===== config.mk =====
export PLATFORM = asap7
export DESIGN_NAME = mem_port_sched
export DESIGN_NICKNAME = d
export VERILOG_FILES = /design/src/rtl/mem_port_sched.sv
export SDC_FILE = /design/constraint.sdc
export NUM_CORES = 1
export LEC_CHECK = 0
export ABC_CLOCK_PERIOD_IN_PS = 390
export CAP_MARGIN = 25
export CELL_PAD_IN_SITES_DETAIL_PLACEMENT = 0
export CELL_PAD_IN_SITES_GLOBAL_PLACEMENT = 1
export CORE_ASPECT_RATIO = 2
export CORE_MARGIN = 3
export CORE_UTILIZATION = 49
export CORNER = TC
export DETAILED_ROUTE_END_ITERATION = 10
export DONT_BUFFER_PORTS = 1
export PLACE_DENSITY_LB_ADDON = 0.1
export SLEW_MARGIN = 20
export SYNTH_ARGS = -nofsm -noshare
export SYNTH_HDL_FRONTEND = slang
export SYNTH_SLANG_ARGS = --single-unit

===== constraint.sdc =====
# times in ps, capacitances in fF
create_clock -name clk -period 390 [get_ports clk]
set_input_delay 19.5 -clock clk [delete_from_list [all_inputs] [get_ports clk]]
set_output_delay 19.5 -clock clk [all_outputs]
set_load 2 [all_outputs]

===== src/rtl/mem_port_sched.sv =====
// Shares one memory-bus port between D-cache miss/evict, uncached IO and I-cache miss.
// Optional bus-ack timeout is compiled in when MEM_PORT_TIMEOUT_EN is defined.
module mem_port_sched #(
    parameter int STARVE_LIMIT = 2
`ifdef MEM_PORT_TIMEOUT_EN
    , parameter int TIMEOUT_CYC = 255
`endif
) (
    input  logic         clk,
    input  logic         rst_n,
    input  logic         dc_miss,
    input  logic [31:0]  dc_miss_addr,
    input  logic         dc_evict,
    input  logic [31:0]  dc_evict_addr,
    input  logic [127:0] dc_evict_data,
    output logic [127:0] dc_data_fill,
    output logic         dc_miss_ack,
    input  logic         io_access,
    input  logic         io_rw,
    input  logic [31:0]  io_addr,
    input  logic [31:0]  io_wr_data,
    output logic [31:0]  io_rd_data,
    output logic         io_ack,
    input  logic         ic_miss,
    input  logic [31:0]  ic_miss_addr,
    output logic [127:0] ic_data_fill,
    output logic         ic_miss_ack,
    output logic         bus_req,
    output logic         bus_rw,
    output logic         bus_io,
    output logic [31:0]  bus_addr,
    output logic [127:0] bus_wdata,
    input  logic [127:0] bus_rdata,
    input  logic         bus_ack,
    output logic         bus_err
);
    localparam int SW = $clog2(STARVE_LIMIT + 1);

    typedef enum logic [2:0] {IDLE, EVICT, FILL, IO, IFILL, RECOVER} state_t;

    state_t         state_q, state_d;
    logic [SW-1:0]  starve_q, starve_d;
    logic [31:0]    fill_addr_q, fill_addr_d;
    logic           bus_req_q, bus_req_d, bus_rw_q, bus_rw_d, bus_io_q, bus_io_d;
    logic [31:0]    bus_addr_q, bus_addr_d;
    logic [127:0]   bus_wdata_q, bus_wdata_d;
    logic [127:0]   dc_fill_q, dc_fill_d, ic_fill_q, ic_fill_d;
    logic [31:0]    io_rd_q, io_rd_d;
    logic           dc_ack_q, dc_ack_d, io_ack_q, io_ack_d, ic_ack_q, ic_ack_d;
    logic           ic_force, grant_ic, grant_io, grant_dc;
`ifdef MEM_PORT_TIMEOUT_EN
    logic [7:0]     tmo_q, tmo_d;
    logic           tmo_hit;
    logic           bus_err_q, bus_err_d;
`endif

    always_ff @(posedge clk or negedge rst_n) begin
        if (!rst_n) begin
            state_q     <= IDLE;
            starve_q    <= '0;
            fill_addr_q <= '0;
            bus_req_q   <= 1'b0;
            bus_rw_q    <= 1'b0;
            bus_io_q    <= 1'b0;
            bus_addr_q  <= '0;
            bus_wdata_q <= '0;
            dc_fill_q   <= '0;
            ic_fill_q   <= '0;
            io_rd_q     <= '0;
            dc_ack_q    <= 1'b0;
            io_ack_q    <= 1'b0;
            ic_ack_q    <= 1'b0;
`ifdef MEM_PORT_TIMEOUT_EN
            tmo_q       <= '0;
            bus_err_q   <= 1'b0;
`endif
        end else begin
            state_q     <= state_d;
            starve_q    <= starve_d;
            fill_addr_q <= fill_addr_d;
            bus_req_q   <= bus_req_d;
            bus_rw_q    <= bus_rw_d;
            bus_io_q    <= bus_io_d;
            bus_addr_q  <= bus_addr_d;
            bus_wdata_q <= bus_wdata_d;
            dc_fill_q   <= dc_fill_d;
            ic_fill_q   <= ic_fill_d;
            io_rd_q     <= io_rd_d;
            dc_ack_q    <= dc_ack_d;
            io_ack_q    <= io_ack_d;
            ic_ack_q    <= ic_ack_d;
`ifdef MEM_PORT_TIMEOUT_EN
            tmo_q       <= tmo_d;
            bus_err_q   <= bus_err_d;
`endif
        end
    end

    always_comb begin
        state_d     = state_q;
        starve_d    = starve_q;
        fill_addr_d = fill_addr_q;
        bus_req_d   = bus_req_q;
        bus_rw_d    = bus_rw_q;
        bus_io_d    = bus_io_q;
        bus_addr_d  = bus_addr_q;
        bus_wdata_d = bus_wdata_q;
        dc_fill_d   = dc_fill_q;
        ic_fill_d   = ic_fill_q;
        io_rd_d     = io_rd_q;
        dc_ack_d    = 1'b0;
        io_ack_d    = 1'b0;
        ic_ack_d    = 1'b0;

        // A starved I-cache miss overrides the fixed io > dc > ic order.
        ic_force = ic_miss && (starve_q == SW'(STARVE_LIMIT));
        grant_ic = (state_q == IDLE) && ic_miss && (ic_force || (!io_access && !dc_miss));
        grant_io = (state_q == IDLE) && io_access && !ic_force;
        grant_dc = (state_q == IDLE) && dc_miss && !io_access && !ic_force;

        if (!ic_miss || grant_ic) begin
            starve_d = '0;
        end else if ((grant_io || grant_dc) && (starve_q != SW'(STARVE_LIMIT))) begin
            starve_d = starve_q + SW'(1);
        end

        case (state_q)
            IDLE: begin
                if (grant_ic) begin
                    state_d     = IFILL;
                    bus_req_d   = 1'b1;
                    bus_rw_d    = 1'b0;
                    bus_io_d    = 1'b0;
                    bus_addr_d  = ic_miss_addr;
                    bus_wdata_d = '0;
                end else if (grant_io) begin
                    state_d     = IO;
                    bus_req_d   = 1'b1;
                    bus_rw_d    = io_rw;
                    bus_io_d    = 1'b1;
                    bus_addr_d  = io_addr;
                    bus_wdata_d = {96'd0, io_wr_data};
                end else if (grant_dc) begin
                    bus_req_d   = 1'b1;
                    bus_io_d    = 1'b0;
                    fill_addr_d = dc_miss_addr;
                    if (dc_evict) begin
                        state_d     = EVICT;
                        bus_rw_d    = 1'b1;
                        bus_addr_d  = dc_evict_addr;
                        bus_wdata_d = dc_evict_data;
                    end else begin
                        state_d     = FILL;
                        bus_rw_d    = 1'b0;
                        bus_addr_d  = dc_miss_addr;
                        bus_wdata_d = '0;
                    end
                end
            end
            EVICT: begin
                // bus_req drops for one cycle between write-back and fill.
                if (bus_ack) begin
                    state_d     = FILL;
                    bus_req_d   = 1'b0;
                    bus_rw_d    = 1'b0;
                    bus_addr_d  = fill_addr_q;
                    bus_wdata_d = '0;
                end
            end
            FILL: begin
                if (!bus_req_q) begin
                    bus_req_d = 1'b1;
                end else if (bus_ack) begin
                    state_d   = RECOVER;
                    bus_req_d = 1'b0;
                    dc_fill_d = bus_rdata;
                    dc_ack_d  = 1'b1;
                end
            end
            IO: begin
                if (bus_ack) begin
                    state_d   = RECOVER;
                    bus_req_d = 1'b0;
                    bus_rw_d  = 1'b0;
                    bus_io_d  = 1'b0;
                    io_rd_d   = bus_rw_q ? 32'd0 : bus_rdata[31:0];
                    io_ack_d  = 1'b1;
                end
            end
            IFILL: begin
                if (bus_ack) begin
                    state_d   = RECOVER;
                    bus_req_d = 1'b0;
                    ic_fill_d = bus_rdata;
                    ic_ack_d  = 1'b1;
                end
            end
            RECOVER: state_d = IDLE;
            default: state_d = IDLE;
        endcase

`ifdef MEM_PORT_TIMEOUT_EN
        bus_err_d = 1'b0;
        tmo_d     = bus_req_q ? tmo_q + 8'd1 : 8'd0;
        tmo_hit   = bus_req_q && !bus_ack && (tmo_q == 8'(TIMEOUT_CYC - 1));
        if (tmo_hit) begin
            state_d   = RECOVER;
            bus_req_d = 1'b0;
            bus_rw_d  = 1'b0;
            bus_io_d  = 1'b0;
            bus_err_d = 1'b1;
            case (state_q)
                EVICT, FILL: begin dc_fill_d = '0; dc_ack_d = 1'b1; end
                IO:          begin io_rd_d   = '0; io_ack_d = 1'b1; end
                IFILL:       begin ic_fill_d = '0; ic_ack_d = 1'b1; end
                default: ;
            endcase
        end
`endif
    end

    assign dc_data_fill = dc_fill_q;
    assign dc_miss_ack  = dc_ack_q;
    assign io_rd_data   = io_rd_q;
    assign io_ack       = io_ack_q;
    assign ic_data_fill = ic_fill_q;
    assign ic_miss_ack  = ic_ack_q;
    assign bus_req      = bus_req_q;
    assign bus_rw       = bus_rw_q;
    assign bus_io       = bus_io_q;
    assign bus_addr     = bus_addr_q;
    assign bus_wdata    = bus_wdata_q;
`ifdef MEM_PORT_TIMEOUT_EN
    assign bus_err      = bus_err_q;
`else
    assign bus_err      = 1'b0;
`endif

endmodule


==> results of run 1 <==
cell type report:
| cell class | instances | area share |
|---|---|---|
| clock buffers | 37 | 0.0196 |
| multi-input cells | 1180 | 0.238 |
| well taps | 270 | 0.0170 |
| flip-flops and latches | 491 | 0.401 |
| repair buffers | 1402 | 0.230 |
| clock inverters | 6 | 0.00170 |
| tie cells | 492 | 0.0463 |
| inverters | 496 | 0.0467 |
worst reg2reg max path, stage delays in order (launching register included):
cell and delay, ps:
DFFASRHQNx1_ASAP7_75t_R 84, BUFx3_ASAP7_75t_R 39, NOR2x1_ASAP7_75t_R 19, AND2x2_ASAP7_75t_R 50
BUFx10_ASAP7_75t_R 52, NOR2x1_ASAP7_75t_R 72, AO21x1_ASAP7_75t_R 30, BUFx2_ASAP7_75t_R 21
synth_stat cells, drive strengths merged (6+ instances only):
cell type,count
AND2,38
AND3,133
AO21,485
AO221,64
BUF,161
DFFASRHQN,491
INV,496
NAND2,6
NOR2,294
OA21,37
OA211,71
OR3,34
sequential cells by signal (all words and copies together), names as in the netlist:
register	cells
fill_addr_q	32
bus_io	1
ic_data_fill	128
state_q	3
bus_wdata	128
bus_addr	32
bus_rw	1
dc_data_fill	128
bus_req	1
io_ack	1
ic_miss_ack	1
starve_q	2
io_rd_data	32
dc_miss_ack	1
worst paths after layout:
check	start	cells after the start	end	slack (ps)
min reg2reg	dc_data_fill[1]$_DFFE_PN0P_	2	dc_data_fill[1]$_DFFE_PN0P_	77
max in group asynchronous	rst_n	8	fill_addr_q[11]$_DFFE_PN0P_	214
min in group asynchronous	rst_n	6	ic_data_fill[111]$_DFFE_PN0P_	13
max	state_q[2]$_DFFE_PN0P_	7	ic_data_fill[44]$_DFFE_PN0P_	9
max reg2reg	state_q[2]$_DFFE_PN0P_	7	ic_data_fill[44]$_DFFE_PN0P_	9
min	dc_evict_data[57]	3	bus_wdata[57]$_DFFE_PN0P_	-52
stage by stage:
stage | cell area (um^2) | worst slack (ps) | power [uW] | cells
after floorplan | 353 | 74.4 | 5740 | 2820
after global placement | 355 | 13.8 | 6250 | 2989
after detailed placement | 355 | 7.94 | 6280 | 2989
after CTS | 410 | 6.27 | 7740 | 3639
after global routing | 464 | 4.95 | 8410 | 4374
final | 464 | 8.82 | 8150 | 4374
cells by family (layout without fill, tap and decap cells):
logic type	count (synthesis)	after routing
buffers and inverters	657	1941
DFF	491	491
AOI/OAI and AO/OA	666	666
other	2	492
and+or+nand+nor	514	514
layout by cell type, fill, tap and decap left out, types with 5 or more instances in the layout:
cell type,n
AND3x1_ASAP7_75t_R,133
DFFASRHQNx1_ASAP7_75t_R,491
BUFx2_ASAP7_75t_R,1340
BUFx16f_ASAP7_75t_R,21
BUFx24_ASAP7_75t_R,5
NOR2x1_ASAP7_75t_R,294
BUFx6f_ASAP7_75t_R,16
OR3x1_ASAP7_75t_R,34
BUFx3_ASAP7_75t_R,38
AND2x2_ASAP7_75t_R,38
AO221x1_ASAP7_75t_R,64
BUFx10_ASAP7_75t_R,8
AO21x2_ASAP7_75t_R,7
OA21x2_ASAP7_75t_R,37
AO21x1_ASAP7_75t_R,478
TIEHIx1_ASAP7_75t_R,491
OA211x2_ASAP7_75t_R,71
BUFx8_ASAP7_75t_R,11
INVx1_ASAP7_75t_R,496
layer usage:
layer	vias to the layer above	global-route usage	wire [um]
M7	-	0	0
M6	0	0	13
M5	14	0.0370	545
M4	411	0.142	3370
M3	3628	0.213	5370
M2	16000	0.259	3660
M1	10400	-	-
power breakdown:
| group | switching, uW | internal, uW |
|---|---|---|
| clock network | 512 | 491 |
| logic | 2200 | 1910 |
| registers | 462 | 2580 |
what timing repair did:
action,CTS,global route
setup buffers,0,2
endpoints found under the setup margin,0,36
hold buffers,607,730
endpoints found under the hold margin,864,518
==> results_dict.tcl, run 1 <==
set metrics [dict create \
    run_status "finished with violations" \
    violations_in_the_final_reports "negative hold slack" \
    drive_above_1_share 0.391 \
    area_occupied_by_multi_input_gates_um2 111 \
    crit_path_start_kind "flip-flop" \
    worst-path-buf-inv 3 \
    quantity_of_i_o_buffers_inserted_on_ports 0 \
    grt_first_pass_wirelength_um 16400 \
    timing.critical_path.fanout_max 75 \
    fmax_mhz 2620 \
    fin_setup_tns_ps 0 \
    syn2layout_area_growth_pct 40.2 \
    cts.root.buffer_cell "BUFx8_ASAP7_75t_R" \
    worst_skew_pair.late_latency_ps 101 \
    leakage_uw 0.309 \
    grt_use_total 0.129 \
    synth_xor_area_frac 0 \
    initial_utilization 0.495 \
    synth_compound_area_frac 0.197 \
    finalWeightedCongestion 0.613 \
    vias_per_cell 6.96 \
    setup_repair_after_global_routing_missed_its_margin "no" \
    crit_path_cell_trace "BUFx3, NOR2x1, AND2x2, BUFx10, NOR2x1, AO21x1, BUFx2" \
    clk_transition_reported_paths_ps 19 \
    worst_path_max_delay_cell "DFFASRHQNx1_ASAP7_75t_R" \
    synth_comb_area_leader "compound AO/OA/AOI/OAI gates" \
    timing.hold.ws_ps -51.7 \
    post_drt_wl_per_cell_um 2.96 \
    io-pin-count 879 \
    finalHoldViolCount 127 \
    max-vdd-ir-drop_uv 6150 \
    route.final.wire_length_um 13000 \
    synthDominantAreaCellType "DFFASRHQNx1_ASAP7_75t_R" \
    detailed_placer_s_ending_hpwl_um 9010 \
    tightestPinTransition_ps 226 \
    ys_ff_latch 491 \
    synth-seq-area-share 0.562 \
    die_height_um 42.8 \
    ff_latch_area_um2 186 \
    global_route.overflow_total 0 \
    family_with_the_most_delay_on_the_worst_path "buffers and inverters" \
    synth.yosys.warnings 1 \
    detailedRoute.firstPassIterationCount 5 \
    dr.first_iter.drc_count 1014 \
    worst_hold_path_type "in -> reg" \
    clock_tree.htree_level_count 1 \
    synth.avg_cell_area_um2 0.142 \
    drc 0 \
    setup-violations-final 0 \
    synth_top_area_frac 0.562 \
    cts_buffers 24 \
    grt_max_degree 176 \
    fp.dieW_um 24.4 \
    num-nets-final 4511 \
    ys_top_cells_by_area "DFFASRHQNx1_ASAP7_75t_R, AO21x1_ASAP7_75t_R, NOR2x1_ASAP7_75t_R" \
    first_global_vias 23300 \
    yosys.cell_types.count 29 \
    worst_setup_path_end_kind "flip-flop" \
    via_total_after_detailed_routing 30400 \
    placement_rows 135 \
    cpMostUsedCell "NOR2x1_ASAP7_75t_R" \
    pins_over_slew_limit 0 \
    route.antenna.remaining_nets 0 \
    tritoncts "built" \
    synth-simple-area-share 0.136 \
    timing.max_cap.violations 0 \
    critPathArrivalTime_ps 469 \
    synthesis.area_um2 331 \
    fillerInstances 3098 \
    slew_headroom 0.294 \
    clock-sinks 491 \
    timing_worst_setup_path_type "reg -> reg" \
    skew_ps 13.3 \
    data_required_time_of_the_worst_path_ps 478 \
    syn_inst 2330 \
    final_core_util 0.694 \
    post-route-period-util 0.977 \
    die_area_um2 1040 \
    clockBufferDepth 3 \
    yosys.area_share.adder 0 \
    core_area_um2 669 \
    top_reg_cell_synth "DFFASRHQNx1_ASAP7_75t_R" \
    critical-path-max-stage-delay_ps 84 \
    power_per_cell_area_nw_per_um2 17600 \
    antennaDiodeCount 0 \
    async_flop_share 1.00 \
    period_minus_slack_ps 381 \
]
Note: power is estimated with default switching activity, not from simulation.
==> run 2, diff against run 1 <==
CORE_ASPECT_RATIO = 0.8   (was 2)
==> run 2 against run 1 <==
Net effect: the run still ends with negative hold slack unresolved; worst setup slack worse by 5.4 ps; clock-buffer cell count stayed put; sequential cell count stayed put; critical path type unchanged; die area is 1.6% lower.
==> results_dict.tcl, run 2 (same netlist as run 1, synthesis figures left out) <==
set metrics [dict create \
    run_status "finished with violations" \
    violations_in_the_final_reports "negative hold slack" \
    vias_per_cell 7.03 \
    worst_path_max_delay_cell "DFFASRHQNx1_ASAP7_75t_R" \
    worst_hold_path_type "in -> reg" \
    clockBufferDepth 3 \
    fmax_mhz 2590 \
    design_area_um2 461 \
    finalHoldViolCount 134 \
    setup-violations-final 0 \
    detailedRoute.firstPassIterationCount 4 \
    reg2reg_slack_ps 3 \
    post-route-period-util 0.991 \
    drive_above_1_share 0.387 \
    mostFrequentLayoutCell "BUFx2_ASAP7_75t_R" \
    global_route.overflow_total 0 \
    worstHoldPathCells 3 \
    reg2reg_depth 7 \
    first_global_vias 23400 \
    timing.hold.ws_ps -52.2 \
    power_per_cell_area_nw_per_um2 17900 \
    pins_over_slew_limit 0 \
    io-pin-count 879 \
    initial_utilization 0.498 \
    cts.root.buffer_cell "BUFx8_ASAP7_75t_R" \
    via_total_after_detailed_routing 30200 \
    clk_transition_reported_paths_ps 19 \
    placement_rows 85 \
    fin_setup_tns_ps 0 \
    grt_first_pass_wirelength_um 16200 \
    timing_worst_setup_path_type "reg -> reg" \
    skew_ps 11.4 \
    holdPathEnd "bus_wdata[38]$_DFFE_PN0P_" \
    drc 0 \
    tightestPinTransition_ps 213 \
    worstReg2RegEnd "bus_wdata[8]$_DFFE_PN0P_" \
    data_required_time_of_the_worst_path_ps 473 \
    critical-path-max-stage-delay_ps 82 \
    crit_path_cell_trace "NAND2x2, OR5x1, NAND2x1, BUFx10, AO221x1, BUFx2, OA21x2" \
    finalWeightedCongestion 0.622 \
    placedInstanceArea_um2 353 \
    crit_path_start_kind "flip-flop" \
    quantity_of_i_o_buffers_inserted_on_ports 0 \
    route.final.wire_length_um 12900 \
    syn2layout_area_growth_pct 39.2 \
    die_area_um2 1030 \
    route.antenna.remaining_nets 0 \
    core_area_um2 666 \
    setup_repair_after_global_routing_missed_its_margin "no" \
    timing.critical_path.fanout_max 84 \
    num-nets-final 4484 \
    cts_buffers 27 \
    post_drt_wl_per_cell_um 3.00 \
    die_height_um 29.3 \
    final_cell_mix "BUFx2_ASAP7_75t_R, INVx1_ASAP7_75t_R, DFFASRHQNx1_ASAP7_75t_R, TIEHIx1_ASAP7_75t_R, AO21x1_ASAP7_75t_R" \
    detailed_placer_s_ending_hpwl_um 8990 \
    max-vdd-ir-drop_uv 5980 \
    antennaDiodeCount 0 \
    fillerInstances 3130 \
    post_cts_hold_buffer_count 597 \
    timing.max_cap.violations 0 \
    grt_use_total 0.131 \
    dr.first_iter.drc_count 945 \
    final_core_util 0.693 \
    period_minus_slack_ps 387 \
    holdCritStartpoint "dc_evict_data[38]" \
    regToRegStartpoint "state_q[1]$_DFFE_PN0P_" \
    grt_max_degree 147 \
    worst_setup_path_end_kind "flip-flop" \
    critPathArrivalTime_ps 470 \
    slew_headroom 0.336 \
    clock_tree.htree_level_count 1 \
    fp.dieW_um 35.1 \
    tritoncts "built" \
    worst_skew_pair.late_latency_ps 102 \
    clock-sinks 491 \
    leakage_uw 0.306 \
    cts.repair_timing.setup_buffer_count 0 \
]
## run 2: cell types whose count changed in the layout (fill, tap and decap cells not counted), moves of 4 or more
cell,change
INVx4_ASAP7_75t_R,+4
BUFx2_ASAP7_75t_R,-23
BUFx8_ASAP7_75t_R,-7
BUFx3_ASAP7_75t_R,-4
BUFx10_ASAP7_75t_R,+5
## run 2: power by group
part | total (uW) | internal (uW) | switching (uW)
registers | 3040 | 2580 | 462
clock network | 1100 | 559 | 546
logic | 4100 | 1910 | 2200
total | 8250 | 5040 | 3210
## run 2: metrics by stage
step | worst slack [ps] | total power [uW] | cells
final | 3.37 | 8250 | 4294
after global routing | 0.0250 | 8510 | 4294
after global placement | 51.0 | 6250 | 2927
after detailed placement | 46.8 | 6270 | 2927
after floorplan | 74.4 | 5740 | 2820
after CTS | 22.6 | 7820 | 3574
## run 2: final cells by class
cell class | count | area (um^2) | area share
Sequential cell | 491 | 186 | 0.404
Multi-Input combinational cell | 1180 | 111 | 0.240
Timing Repair Buffer | 1372 | 103 | 0.224
Inverter | 496 | 21.7 | 0.0471
Tie cell | 492 | 21.5 | 0.0467
Clock buffer | 37 | 10.0 | 0.0217
Tap cell | 213 | 6.21 | 0.0135
Clock inverter | 13 | 1.94 | 0.00420
## run 2: worst max path at each step
stage,start,slack [ps],endpoint
2_1_floorplan,state_q[1]$_DFFE_PN0P_,74,bus_wdata[28]$_DFFE_PN0P_
3_5_place_dp,state_q[1]$_DFFE_PN0P_,47,dc_data_fill[57]$_DFFE_PN0P_
6_report,state_q[1]$_DFFE_PN0P_,3,bus_wdata[8]$_DFFE_PN0P_
4_1_cts,state_q[1]$_DFFE_PN0P_,23,dc_data_fill[55]$_DFFE_PN0P_
3_3_place_gp,state_q[0]$_DFFE_PN0P_,51,bus_wdata[76]$_DFFE_PN0P_
5_1_grt,state_q[0]$_DFFE_PN0P_,0.02,bus_wdata[49]$_DFFE_PN0P_
## run 2: metal layers
layer	track usage	part of all wire	up-vias	routed length [um]
M6	0	0.00031	0	4
M3	0.239	0.46	3247	5910
M4	0.0967	0.19	723	2450
M2	0.238	0.26	15800	3390
M5	0.0760	0.087	8	1120
M7	0	0	-	0
M1	-	-	10400	-
## run 2: critical path, delay by kind of cell, from the launching register on
kind	cells	cell delay (ps)
AOI/OAI and AO/OA	2	67
DFF	1	82
buffers and inverters	2	55
and+or+nand+nor	3	119
